===== config.mk =====
export PLATFORM = ihp-sg13g2
export DESIGN_NAME = instruction_fetch_unit
export DESIGN_NICKNAME = d
export VERILOG_FILES = /design/src/rtl/instruction_fetch_unit.sv
export SDC_FILE = /design/constraint.sdc
export NUM_CORES = 1
export LEC_CHECK = 0
export ABC_AREA = 1
export ABC_CLOCK_PERIOD_IN_PS = 2800
export BUFFER_PORTS_ARGS = -buffer_cell sg13g2_buf_2
export CAP_MARGIN = 15
export CORE_MARGIN = 20
export CORE_UTILIZATION = 58
export DETAILED_ROUTE_END_ITERATION = 16
export PLACE_DENSITY_LB_ADDON = 0.05
export RECOVER_POWER = 25
export SLEW_MARGIN = 10
export SYNTH_ARGS = -nofsm -noshare
export SYNTH_HDL_FRONTEND = slang
export SYNTH_SLANG_ARGS = --single-unit

===== constraint.sdc =====
create_clock -name clk -period 2.8 [get_ports clk]
set_clock_uncertainty 0.15 [all_clocks]
set_input_delay 0.28 -clock clk [delete_from_list [all_inputs] [get_ports clk]]
set_output_delay 0.28 -clock clk [all_outputs]
set_load 0.01 [all_outputs]

===== src/rtl/instruction_fetch_unit.sv =====
// Purpose : sequential instruction fetch with a small pc+instr FIFO towards decode; redirect flushes and restarts fetch.
// Latency : a response accepted at edge N is on deq_* after edge N; at most one fetch per 2 cycles (WAIT + ACTIVE).
// Backpres: a full queue with no dequeue holds imem_pc and ignores imem_valid until room appears.
//
// Ports:
//   clk, rst                 clock; asynchronous active-low reset
//   imem_pc / imem_instr / imem_valid   instruction-memory fetch interface (this block is the requester)
//   redirect / redirect_pc   flush the queue and restart fetch at the word-aligned redirect_pc
//   deq_valid / deq_ready    head-of-queue handshake to decode
//   deq_pc / deq_instr       head entry, combinational from storage
module instruction_fetch_unit #(
    parameter logic [31:0] RESET_PC = 32'h0000_0000,
    parameter int          DEPTH    = 4
) (
    input  logic        clk,
    input  logic        rst,
    output logic [31:0] imem_pc,
    input  logic [31:0] imem_instr,
    input  logic        imem_valid,
    input  logic        redirect,
    input  logic [31:0] redirect_pc,
    output logic        deq_valid,
    input  logic        deq_ready,
    output logic [31:0] deq_instr,
    output logic [31:0] deq_pc
);

    localparam int AW = $clog2(DEPTH);
    localparam int CW = AW + 1;
    localparam logic [CW-1:0] FULL = CW'(DEPTH);

    typedef enum logic {
        S_WAIT   = 1'b0,
        S_ACTIVE = 1'b1
    } state_t;

    state_t         state;
    logic [AW-1:0]  head;
    logic [AW-1:0]  tail;
    logic [CW-1:0]  count;
    logic [31:0]    pc_q    [DEPTH];
    logic [31:0]    instr_q [DEPTH];

    logic           pop;
    logic           room;
    logic           push;
    logic [31:0]    redirect_pc_aligned;

    assign deq_valid = (count != '0);
    assign deq_pc    = pc_q[head];
    assign deq_instr = instr_q[head];

    assign pop  = deq_valid & deq_ready;
    // A full queue still has room when the head leaves in the same cycle.
    assign room = (count < FULL) | pop;
    // Redirect discards whatever response is on the bus in its cycle.
    assign push = (state == S_ACTIVE) & imem_valid & room & ~redirect;

    assign redirect_pc_aligned = redirect_pc & ~32'h3;

    always_ff @(posedge clk or negedge rst) begin
        if (!rst) begin
            imem_pc <= RESET_PC;
            state   <= S_WAIT;
            head    <= '0;
            tail    <= '0;
            count   <= '0;
            for (int i = 0; i < DEPTH; i++) begin
                pc_q[i]    <= '0;
                instr_q[i] <= '0;
            end
        end else if (redirect) begin
            // Storage contents are left in place; count=0 makes them invisible.
            imem_pc <= redirect_pc_aligned;
            state   <= S_WAIT;
            head    <= '0;
            tail    <= '0;
            count   <= '0;
        end else begin
            case (state)
                // The memory needs one cycle to respond to a new address.
                S_WAIT:   state <= S_ACTIVE;
                S_ACTIVE: begin
                    if (push) begin
                        imem_pc <= imem_pc + 32'd4;
                        state   <= S_WAIT;
                    end
                end
                default:  state <= S_WAIT;
            endcase

            if (push) begin
                pc_q[tail]    <= imem_pc;
                instr_q[tail] <= imem_instr;
                tail          <= tail + AW'(1);
            end
            if (pop) begin
                head <= head + AW'(1);
            end
            if (push && !pop) begin
                count <= count + CW'(1);
            end else if (!push && pop) begin
                count <= count - CW'(1);
            end
        end
    end

endmodule

; Word-level counts from Yosys, hierarchy flattened
; Cells that the tools add are included.
; Widths: inputs -> output; s select.
[word_totals]
ff_bits = 296
input_bits = 69
out_inout_bits = 97
wordCells = 66
[op_classes]
n_addsub = 5
order_cmp = 4
n_mux = 23
bitwise_logic = 9
n_reduce_logical = 12
[op_table]
columns = cell, count
row1 = $bwmux 128, 2
row2 = $mux 32, 8
row3 = $bmux 32 s2, 2
row4 = $demux 32 s2, 1
row5 = $add 32x3->32 const B, 1
row6 = $mux 3, 3
row7 = $mux 2, 4
row8 = $ge 3x3->1 const B, 2
row9 = $not 2->3, 2
row10 = $reduce_bool 2->1, 3
row11 = $reduce_bool 3->1, 2
row12 = $add 2x1->2 const B, 2
row13 = $and 1x1->1, 4
row14 = $reduce_and 2->1, 2
row15 = $add 3x1->3 const B, 1
row16 = $logic_and 1x1->1, 3
row17 = $lt 3x1->1 const B, 1
row18 = $lt 3x3->1 const B, 1
row19 = $sub 3x1->3 const B, 1
row20 = $logic_not 1->1, 2
row21 = $mux 1, 2
row22 = $not 1->1, 2
row23 = $pmux 1 s2, 1
row24 = $or 1x1->1, 1

; Logic depth before layout (Yosys ltp)
; Gate-level depths: netlist (run 1).
[depth]
ltp_word = 10
mapped_depth = 17
ltp_nobuf = 14

; Worst setup path before layout (run 1)
; OpenSTA, ideal clock, no wires.
[synth_path]
kind = reg-to-reg
startpoint = register imem_pc[3]
endpoint = register imem_pc[28]
setup_time_ps = 128
arrival_ps = 2139
setup_slack_ps = 383
stages_incl_launch_ff = 17
period_less_slack_ps = 2417
cell_sequence = dfrbpq_1 > nand3_1 > nor3_2 > nand4_1 > buf_4 > nor3_2 > nand4_1 > buf_4 > nor3_2 > nand4_1 > buf_4 > nor3_2 > nand4_1 > nor3_2 > nand2_2 > xnor2_1 > o21ai_1
[synth_between]
elab_chain_cells = 4
[synth_rtl]
columns = element, line
row1 = "start, declared", 17  ; output logic [31:0] imem_pc,
row2 = "start signal, assigned", 74  ; imem_pc <= redirect_pc_aligned;
row3 = "start signal, assigned", 85  ; imem_pc <= imem_pc + 32'd4;
row4 = $add 32x3->32, 85
row5 = $mux 32, 84  ; if (push) begin
row6 = $mux 32, 80  ; case (state)
row7 = $mux 32, 72  ; end else if (redirect) begin
; Every way passes these cells. The select of a mux whose other input is x is not followed.
; A chain may end at the register's enable or synchronous reset.

; Worst setup path in the final report (run 1)
[layout_path]
startpoint = register imem_pc[2]
endpoint = register imem_pc[28]
; The elaborated chain is that of the path after synthesis.

==> results of run 1 <==
[logic make-up (layout without fill, tap and decap cells)]
group                  Yosys count  in the layout  share of synthesized area, %
AO/OA/AOI/OAI                  489            489                          19.4
XOR/XNOR                        10             10                         0.613
buffers and inverters          191            517                          5.46
flip-flops                     286            286                          59.1
multiplexers                     1              1                        0.0766
other                            1              4                        0.0306
AND/OR/NAND/NOR                479            479                          15.3
[worst min path at each step]
stage                                from           end  slack [ps]  cells past startpoint
after floorplan              instr_q[100]  instr_q[100]         120                      2
after global placement           pc_q[75]      pc_q[75]         130                      2
after detailed placement     instr_q[127]  instr_q[127]         130                      2
after CTS                 redirect_pc[19]   imem_pc[19]          10                      3
after global routing      redirect_pc[19]   imem_pc[19]           1                      3
final                      redirect_pc[3]    imem_pc[3]          40                      3
[critical path, cell delays in order (launching register included)]
cell	delay, ps
dfrbpq_2	190
nand3_1	140
nor3_2	160
nand4_1	190
nor3_2	220
nand4_1	150
buf_2	120
nor3_2	150
nand4_1	220
nor3_2	190
nand4_1	170
buf_4	120
nor3_2	160
nand2_2	110
xnor2_1	110
o21ai_1	80
[area by class of cell]
cell class / count / area (um2)
clock buffers: 49 / 2030
flip-flops and latches: 286 / 14000
clock inverters: 1 / 7.26
repair buffers: 394 / 3160
inverters: 73 / 408
fillers: 1842 / 11600
tie cells: 4 / 29.0
multi-input cells: 979 / 8380
[synth_stat cells]
| library cell | number | area [um2] |
|---|---|---|
| inv_1 | 67 | 365 |
| inv_2 | 6 | 43.5 |
| nor2_1 | 17 | 123 |
| nor3_1 | 6 | 54.4 |
| nand2_1 | 415 | 3010 |
| buf_1 | 114 | 827 |
| buf_4 | 4 | 58.1 |
| tielo | 1 | 7.26 |
| nand3_1 | 21 | 191 |
| o21ai_1 | 274 | 2490 |
| dfrbpq_1 | 286 | 14000 |
| nor3_2 | 5 | 81.6 |
| a22oi_1 | 90 | 976 |
| nand4_1 | 6 | 65.3 |
| mux2_1 | 1 | 18.1 |
| nor2b_1 | 1 | 9.07 |
| nand2b_1 | 5 | 45.4 |
| xnor2_1 | 10 | 145 |
| nand2_2 | 1 | 10.9 |
| nand3b_1 | 2 | 25.4 |
| a21oi_1 | 125 | 1130 |
[metal layers]
metal / part of all wire [%] / GRT usage [%]
Metal5: 0 / 0
Metal4: 2.6 / 0.104
Metal3: 44 / 16.9
Metal2: 53 / 26.8
[per-stage QoR]
step	instances	power [W]
5_1_grt	1786	0.0117
4_1_cts	1772	0.0114
2_1_floorplan	1460	0.00717
3_5_place_dp	1722	0.00791
6_report	1786	0.0113
3_3_place_gp	1721	0.00787
[state kept, by name, summed over array words and instances, names as in the netlist]
| register | cells |
|---|---|
| imem_pc | 30 |
| tail | 2 |
| instr_q | 128 |
| state | 1 |
| count | 3 |
| pc_q | 120 |
| head | 2 |
[power by group through the flow]
stage                     Sequential (W)  Combinational [W]  Clock, W
after floorplan                  0.00635           0.000817         0
after global placement           0.00639            0.00148         0
after detailed placement         0.00640            0.00151         0
after CTS                        0.00636            0.00152   0.00350
after global routing             0.00640            0.00169   0.00364
final                            0.00636            0.00151   0.00348
[repair_timing]
item | CTS | global route
setup buffers | 0 | 14
endpoints found under the hold margin | 0 | 0
endpoints found under the setup margin | 0 | 6
gates resized for setup | 0 | 2
==> summary.md, run 1 <==
| Metric | Value |
|---|---|
| Outcome | `complete, no violations` |
| Placer Congestion | `0.542` |
| Cell Area, Synth | `23700 um2` |
| Nets | `1852` |
| Average wire per standard cell | `26.9 um` |
| Worst setup margin | `50.0 ps` |
| Post-Synthesis Cells | `1457` |
| Pins Over Slew Limit | `0` |
| Die area | `58600 um2` |
| Final Hold Fails | `0` |
| First-pass GRT wire length | `75.6 mm` |
| Clock slew at reported path FFs | `20 ps` |
| Max-fanout violation count | `0` |
| Clock Root Buffer | `buf_8` |
| Metal3 WL post-DR | `21.2 mm` |
| Startpoint Class | `flip-flop` |
| Setup WS pre-CTS | `26.1 ps` |
| Clock sink total | `286` |
| Worst r2r path cells | `15` |
| Diodes inserted | `0` |
| Drt pass-1 iters | `4` |
| Crit-path max FO | `5` |
| Yosys cell types | `21` |
| Fin area | `28000 um2` |
| Total length of routed wires | `48.0 mm` |
| Worst vdd ir | `0.00800 V` |
| CP Class | `flip-flop to flip-flop` |
| Most frequent cells in the layout | `nand2_1 (415), dfrbpq_1 (284), o21ai_1 (274), buf_1 (231), buf_2 (162)` |
| WP data arrival | `2770 ps` |
| Power Density | `405 nW/um2` |
| Clock power share | `30.7%` |
| Worst EP required | `2820 ps` |
| Hold Path Class | `input pin to flip-flop` |
| Part of the power in registers | `56.1%` |
| Max Clk Rate | `0.364 GHz` |
| Tap cells | `0` |
| Vias in the first global route | `11400` |
| Die Y-Extent | `242 um` |
| Critical R2R Launch | `imem_pc[2]` |
| ANT nets after route | `0` |
| P_int | `0.00905 W` |
| I/O pin total | `166` |
| Grt ovf | `0` |
| Switching Share | `20.3%` |
| Hold_ws | `42.5 ps` |
| Final Util | `70.7%` |
| Clock Latency Late Sink | `300 ps` |
| Final worst-path cycle share | `98.2%` |
| RSZ-0062 raised after global routing | `true` |
| Num CTS Buffers | `45` |
| Vias/cell | `6.29` |
| Crit end category | `flip-flop` |
| WL Metal4 | `1.26 mm` |
| Mean Syn Cell Area | `16.3 um2` |
| Number of synthesis warnings | `1` |
| Residual DRC | `0` |
| Seq/Total Area, Yosys | `59.1%` |
| Total Negative Setup Slacks | `0 ps` |
| GRT Total Usage | `10.7%` |
| Slew margin rel. | `81.6%` |
| Post-DP Area | `25900 um2` |
| CTS tree | `done` |
| Reg2reg setup slack | `50 ps` |
| # setup viols final | `0` |
| Cts hold-fix bufs | `0` |
| Core Area | `39600 um2` |
| Worst-Margin Slew | `461 ps` |
| Max-cap violation count | `0` |
| Chip width | `242 um` |
| Initial DRC count | `689` |
| Initial Util | `59.8%` |
| Antenna violations before repair | `0` |
| Post-DP HPWL | `36.1 mm` |
| Setup crit end | `imem_pc[28]` |
| P_leak | `905 nW` |
| Crit. Startpoint | `imem_pc[2]` |
| Share of post-route cells with drive strength above 1 | `12.7%` |
| Register bit total from synthesis | `286` |
| Row cnt | `52` |
| Metal2 Wirelength | `25.6 mm` |
| Combinational power share | `13.3%` |
| Fin crit period | `2750 ps` |
| Commonest non-fill, non-tap cell in the layout | `nand2_1` |
| Worst-case clock buffer depth | `3` |
| RR Endpoint | `imem_pc[28]` |
| CTS H-Tree Depth | `3` |
| Vias | `11200` |
| Largest net degree at the start of global routing | `9` |
| P_sw | `0.00230 W` |
| Port Buf Inserts | `159` |
| Area Overhead vs Synth | `18.3%` |
(Power assumes the default switching activity.)
==> inputs of run 2 (changes only) <==
--- a/config.mk
+++ b/config.mk
@@ -11,6 +11,7 @@
 export CAP_MARGIN = 15
 export CORE_MARGIN = 20
 export CORE_UTILIZATION = 58
+export CTS_BUF_LIST = sg13g2_buf_16
 export DETAILED_ROUTE_END_ITERATION = 16
 export PLACE_DENSITY_LB_ADDON = 0.05
 export RECOVER_POWER = 25
==> summary.md, run 2 (same netlist as run 1, synthesis figures left out) <==
| Metric | Value |
|---|---|
| RSZ-0062 raised after global routing | `true` |
| Post-DP HPWL | `36.1 mm (unchanged)` |
| Max reg flops | `128 (unchanged)` |
| Worst vdd ir | `0.00976 V (+22%)` |
| GRT Total Usage | `10.7% (+0.016 points)` |
| CTS tree | `done` |
| Antenna violations before repair | `0 (unchanged)` |
| Worst r2r path cells | `15 (unchanged)` |
| Grt ovf | `0 (unchanged)` |
| Power Density | `412 nW/um2 (+1.8%)` |
| Setup WS pre-CTS | `26.1 ps (unchanged)` |
| Worst-Margin Slew | `459 ps (-2.90 ps)` |
| Startpoint Class | `flip-flop` |
| Placer Congestion | `0.542 (unchanged)` |
| Final Instance Count excl. Fillers | `1786 (unchanged)` |
| Max Clk Rate | `0.363 GHz (-0.14%)` |
| I/O pin total | `166 (unchanged)` |
| Largest net degree at the start of global routing | `9 (unchanged)` |
| First-pass GRT wire length | `75.5 mm (about the same)` |
| Nets | `1852 (unchanged)` |
| Hold Path Class | `input pin to flip-flop` |
| Max-fanout violation count | `0 (unchanged)` |
| CTS H-Tree Depth | `3 (unchanged)` |
| Num CTS Buffers | `45 (unchanged)` |
| CP most frequent cell | `nor3_2` |
| WP data arrival | `2730 ps (-40 ps)` |
| Port Buf Inserts | `159 (unchanged)` |
| Drt pass-1 iters | `5 (+1)` |
| Most frequent cells in the layout | `nand2_1 (415), dfrbpq_1 (284), o21ai_1 (274), buf_1 (234), buf_2 (159)` |
| Cts hold-fix bufs | `0 (unchanged)` |
| Worst-case clock buffer depth | `3 (unchanged)` |
| Worst hold start | `redirect_pc[19]` |
| # setup viols final | `0 (unchanged)` |
| Clock Root Buffer | `buf_16` |
| CP Class | `flip-flop to flip-flop` |
| Critical R2R Launch | `imem_pc[2]` |
| Final worst-path cycle share | `98.4% (+0.14 points)` |
| Row cnt | `52 (unchanged)` |
| Die Y-Extent | `242 um (unchanged)` |
| Vias | `11200 (-0.12%)` |
| Critical Path Max Stage Delay | `220 ps (about the same)` |
| Total Negative Setup Slacks | `0 ps (unchanged)` |
| Clock slew at reported path FFs | `20 ps (about the same)` |
| Slew margin rel. | `81.7% (+0.12 points)` |
| Worst EP required | `2780 ps (-40 ps)` |
| Share of post-route cells with drive strength above 1 | `12.5% (-0.17 points)` |
| Clock Latency Late Sink | `260 ps (-40 ps)` |
| Placed cells | `1722 (unchanged)` |
| Fin crit period | `2750 ps (+3.87 ps)` |
| Initial DRC count | `679 (-1.5%)` |
| Total length of routed wires | `48.1 mm (+0.17%)` |
| Max-cap violation count | `0 (unchanged)` |
| Core Area | `39600 um2 (unchanged)` |
| Crit-path max FO | `5 (unchanged)` |
| Vias in the first global route | `11400 (-0.22%)` |
| Diodes inserted | `0 (unchanged)` |
| Total Power | `0.0116 W (+2.5%)` |
| Chip width | `242 um (unchanged)` |
| P_leak | `899 nW (-0.73%)` |
| Outcome | `complete, no violations` |
| Die area | `58600 um2 (unchanged)` |
| Pins Over Slew Limit | `0 (unchanged)` |
| Crit end category | `flip-flop` |
| ANT nets after route | `0 (unchanged)` |
| Residual DRC | `0 (unchanged)` |
| Crit. Startpoint | `imem_pc[2]` |
| Average wire per standard cell | `26.9 um (+0.17%)` |
| Tap cells | `0 (unchanged)` |
| Clock sink total | `286 (unchanged)` |
| Largest Register | `instr_q` |
| Final Hold Fails | `0 (unchanged)` |
| Commonest non-fill, non-tap cell in the layout | `nand2_1` |
| Initial Util | `59.8% (unchanged)` |
| WHS Path Cells | `3 (unchanged)` |
| Worst setup margin | `46.1 ps (-3.87 ps)` |
| Area Overhead vs Synth | `19.1%` |
| Worst-path cell chain | `nand3_1 -> nor3_2 -> nand4_1 -> nor3_2 -> nand4_1 -> buf_2 -> nor3_2 -> nand4_1 -> nor3_2 -> nand4_1 -> buf_4 -> nor3_2 -> nand2_2 -> xnor2_1 -> o21ai_1` |
| Top Registers | `instr_q (128), pc_q (120), imem_pc (30)` |
| Critical path's slowest cell | `nor3_2` |
| Vias/cell | `6.28 (-0.12%)` |
run 2: report_power, final:
group / switching (W) / internal [W]
sequential: 0.000189 / 0.00618
clock: 0.00122 / 0.00255
combinational: 0.000934 / 0.000567
total: 0.00234 / 0.00929
run 2: worst max-delay path, delay by kind of cell (launching register included):
kind | cells | cell delay (ps)
DFF | 1 | 190
AOI/OAI and AO/OA | 1 | 80
and+or+nand+nor | 11 | 1850
xor gates and xnor gates | 1 | 110
buffers and inverters | 2 | 240
run 2: per-stage QoR:
step	area [um2]	hold WS [ps]	util [%]
6_report	28200	83.6	71.2
5_1_grt	28200	45.3	71.2
4_1_cts	28100	50.0	70.9
3_5_place_dp	25900	131	65.3
3_3_place_gp	25900	127	65.3
2_1_floorplan	23700	118	-
run 2: final timing paths:
check                               endpoint  slack [ps]
worst min-delay path             imem_pc[19]          80
max in group asynchronous        instr_q[69]        1460
min in group asynchronous           count[2]         310
worst max-delay path             imem_pc[28]          50
worst min register to register  instr_q[127]         140
worst max register to register   imem_pc[28]          50
run 2: cell type report:
class,instances,area [um2]
Sequential cell,286,14000
Timing Repair Buffer,394,3160
Fill cell,1828,11400
Inverter,73,408
Clock inverter,1,7.26
Clock buffer,49,2220
Tie cell,4,29.0
Multi-Input combinational cell,979,8380
run 2: repair_timing:
action / 4_1_cts / 5_1_grt
gates resized for setup: 0 / 2
endpoints found under the hold margin: 0 / 0
endpoints found under the setup margin: 0 / 6
setup buffers: 0 / 14
run 2: routing by layer:
layer   GRT usage, %  wire, um
Metal2          27.0     25700
Metal3          16.8     21200
Metal4        0.0820      1250
Metal5             0         0
==> inputs of run 3 (changes only) <==
--- a/config.mk
+++ b/config.mk
@@ -7,12 +7,12 @@
 export LEC_CHECK = 0
 export ABC_AREA = 1
 export ABC_CLOCK_PERIOD_IN_PS = 2800
-export BUFFER_PORTS_ARGS = -buffer_cell sg13g2_buf_2
 export CAP_MARGIN = 15
 export CORE_MARGIN = 20
-export CORE_UTILIZATION = 58
+export CORE_UTILIZATION = 62
 export CTS_BUF_LIST = sg13g2_buf_16
 export DETAILED_ROUTE_END_ITERATION = 16
+export DONT_BUFFER_PORTS = 1
 export PLACE_DENSITY_LB_ADDON = 0.05
 export RECOVER_POWER = 25
 export SLEW_MARGIN = 10
==> summary.md, run 3 (same netlist as run 1, synthesis figures left out) <==
| Metric | Value |
|---|---|
| Power Density | `425 nW/um2 (+3.1%)` |
| Max reg flops | `128 (unchanged)` |
| Outcome | `complete, but fails checks` |
| Commonest non-fill, non-tap cell in the layout | `nand2_1` |
| Total length of routed wires | `45.2 mm (-6.1%)` |
| Multi-input gate area | `8380 um2 (about the same)` |
| Grt ovf | `0 (unchanged)` |
| Top Registers | `instr_q (128), pc_q (120), imem_pc (30)` |
| CP Class | `flip-flop to flip-flop` |
| Worst EP required | `2780 ps (about the same)` |
| Clock slew at reported path FFs | `20 ps (about the same)` |
| Initial Util | `63.1% (+3.3 points)` |
| Num CTS Buffers | `45 (unchanged)` |
| Port Buf Inserts | `0 (-100%)` |
| Diodes inserted | `0 (unchanged)` |
| RSZ-0062 raised after global routing | `true` |
| Tap cells | `0 (unchanged)` |
| Startpoint Class | `flip-flop` |
| Clock Latency Late Sink | `260 ps (about the same)` |
| Metal2 Wirelength | `23.7 mm (-7.6%)` |
| Worst-case clock buffer depth | `3 (unchanged)` |
| Final worst-path cycle share | `98.4% (about the same)` |
| Worst-Margin Slew | `405 ps (-53.3 ps)` |
| Area Overhead vs Synth | `12.1%` |
| Combinational power share | `10.2% (-2.7 points)` |
| Fillers | `1692 (-7.4%)` |
| Slew margin rel. | `83.8% (+2.1 points)` |
| First-pass GRT wire length | `70.8 mm (-6.3%)` |
| Vias in the first global route | `10500 (-7.7%)` |
| Post-DP HPWL | `32.0 mm (-11%)` |
| Core Area | `37600 um2 (-5.2%)` |
| Vias/cell | `6.72 (+6.9%)` |
| Nets | `1644 (-11%)` |
| Crit end category | `flip-flop` |
| WP data arrival | `2740 ps (about the same)` |
| Clock Root Buffer | `buf_16` |
| Max-cap violation count | `0 (unchanged)` |
| WL Metal4 | `1.27 mm (+1.5%)` |
| ANT nets after route | `0 (unchanged)` |
| Placed cells | `1500 (-13%)` |
| Share of post-route cells with drive strength above 1 | `4.88% (-7.7 points)` |
| Worst vdd ir | `0.0200 V (+110%)` |
| Metal3 WL post-DR | `20.2 mm (-4.8%)` |
| Hold_ws | `-6.00 ps (-89.6 ps)` |
| Failing checks | `hold timing` |
| Die area | `55500 um2 (-5.4%)` |
| P_leak | `860 nW (-4.2%)` |
| Largest net degree at the start of global routing | `287 (+278)` |
| GRT Total Usage | `10.6% (-0.068 points)` |
| CTS H-Tree Depth | `3 (unchanged)` |
| Max-fanout violation count | `0 (unchanged)` |
| Placer Congestion | `0.538 (-0.66%)` |
| Antenna violations before repair | `0 (unchanged)` |
| Initial DRC count | `617 (-9.1%)` |
| Fin crit period | `2760 ps (+1.86 ps)` |
| Clock sink total | `286 (unchanged)` |
| Chip width | `235 um (-2.7%)` |
| Residual DRC | `0 (unchanged)` |
| I/O pin total | `166 (unchanged)` |
| Setup WS pre-CTS | `-113 ps (-139 ps)` |
| P_int | `0.00908 W (-2.2%)` |
| Largest Register | `instr_q` |
| Pins Over Slew Limit | `0 (unchanged)` |
| Final Hold Fails | `3 (+3)` |
| CTS tree | `done` |
| # setup viols final | `0 (unchanged)` |
| Crit-path max FO | `5 (unchanged)` |
| Sequential cell area | `14000 um2 (unchanged)` |
| Max Clk Rate | `0.363 GHz (about the same)` |
| Drt pass-1 iters | `5 (unchanged)` |
| Final Util | `70.7% (-0.49 points)` |
| Vias | `10600 (-5.6%)` |
| Clock power share | `33.3% (+0.9 points)` |
| Most frequent cells in the layout | `nand2_1 (415), dfrbpq_1 (284), o21ai_1 (274), buf_1 (162), a21oi_1 (125)` |
| Worst setup margin | `44.2 ps (-1.86 ps)` |
| Total Power | `0.0113 W (-2.9%)` |
| Die Y-Extent | `235 um (-2.7%)` |
| Average wire per standard cell | `28.6 um (+6.2%)` |
| Row cnt | `51 (-1.9%)` |
| P_sw | `0.00221 W (-5.5%)` |
| Hold Path Class | `input pin to asynchronous set/reset pin` |
| Part of the power in registers | `56.5% (+1.8 points)` |
| Switching Share | `19.6% (-0.54 points)` |
| Final Instance Count excl. Fillers | `1578 (-12%)` |
## run 3: changes by cell type in the layout (fill, tap and decap cells not counted)
cell,delta
buf_4,+3
buf_1,-72
nor2_2,+1
dlygate4sd3_1,+12
buf_2,-151
nor2_1,-1
## run 3: path summary, 6_finish.rpt
kind	from	to	slack (ps)	cells past startpoint
hold / removal	rst	pc_q[93]	-6	0
min in group clk	redirect	imem_pc[5]	10	2
setup / recovery	imem_pc[4]	imem_pc[30]	40	16
max in group asynchronous	rst	instr_q[92]	2190	0
setup reg to reg	imem_pc[4]	imem_pc[30]	40	16
hold reg to reg	pc_q[35]	pc_q[35]	140	2
## run 3: layer usage
| metal | up-vias | part of all wire [%] | GRT usage [%] |
|---|---|---|---|
| Metal1 | 5385 | - | - |
| Metal5 | - | 0.0022 | 0 |
| Metal4 | 2 | 2.8 | 0 |
| Metal3 | 215 | 45 | 16.7 |
| Metal2 | 4996 | 53 | 26.9 |
## run 3: final cells by class
class	instances	share of cell area, %
Clock buffer	49	8.37
Clock inverter	1	0.0273
Inverter	73	1.54
Multi-Input combinational cell	979	31.6
Sequential cell	286	52.7
Tie cell	4	0.109
Timing Repair Buffer	186	5.65
## run 3: worst max-delay path, stage by stage (launching register included)
cell and delay (ps):
dfrbpq_2 220, nand3_1 160, nor3_2 160, nand4_1 190, nor3_2 190, nand4_1 140
buf_2 120, nor3_2 170, nand4_1 220, nor3_2 170, nand4_1 200, nor3_2 190
buf_1 110, nand2_1 60, nand2_1 50, nand3_1 80, nand2_1 50
## run 3: power groups by stage
stage / clock, W / combinational [W] / sequential (W)
global route: 0.00393 / 0.00131 / 0.00642
finish: 0.00377 / 0.00115 / 0.00638
CTS: 0.00378 / 0.00117 / 0.00638
detailed placement: 0 / 0.00115 / 0.00642
floorplan: 0 / 0.000817 / 0.00635
global placement: 0 / 0.00113 / 0.00641
## run 3: through the flow
step           instance area, um2  setup TNS, ps  hold slack, ps
2_1_floorplan               23700              0             118
3_3_place_gp                24000          -32.2             127
3_5_place_dp                24000           -394             131
4_1_cts                     26400              0          0.0674
5_1_grt                     26600           -269            1.26
6_report                    26600              0           -6.00
## run 3: repair_timing
| item | CTS | global route |
|---|---|---|
| resized for setup | 0 | 3 |
| setup endpoints to repair | 5 | 7 |
| hold buffers | 10 | 2 |
| setup buffers | 2 | 14 |
| endpoints found under the hold margin | 12 | 2 |
| pin swaps | 1 | 9 |
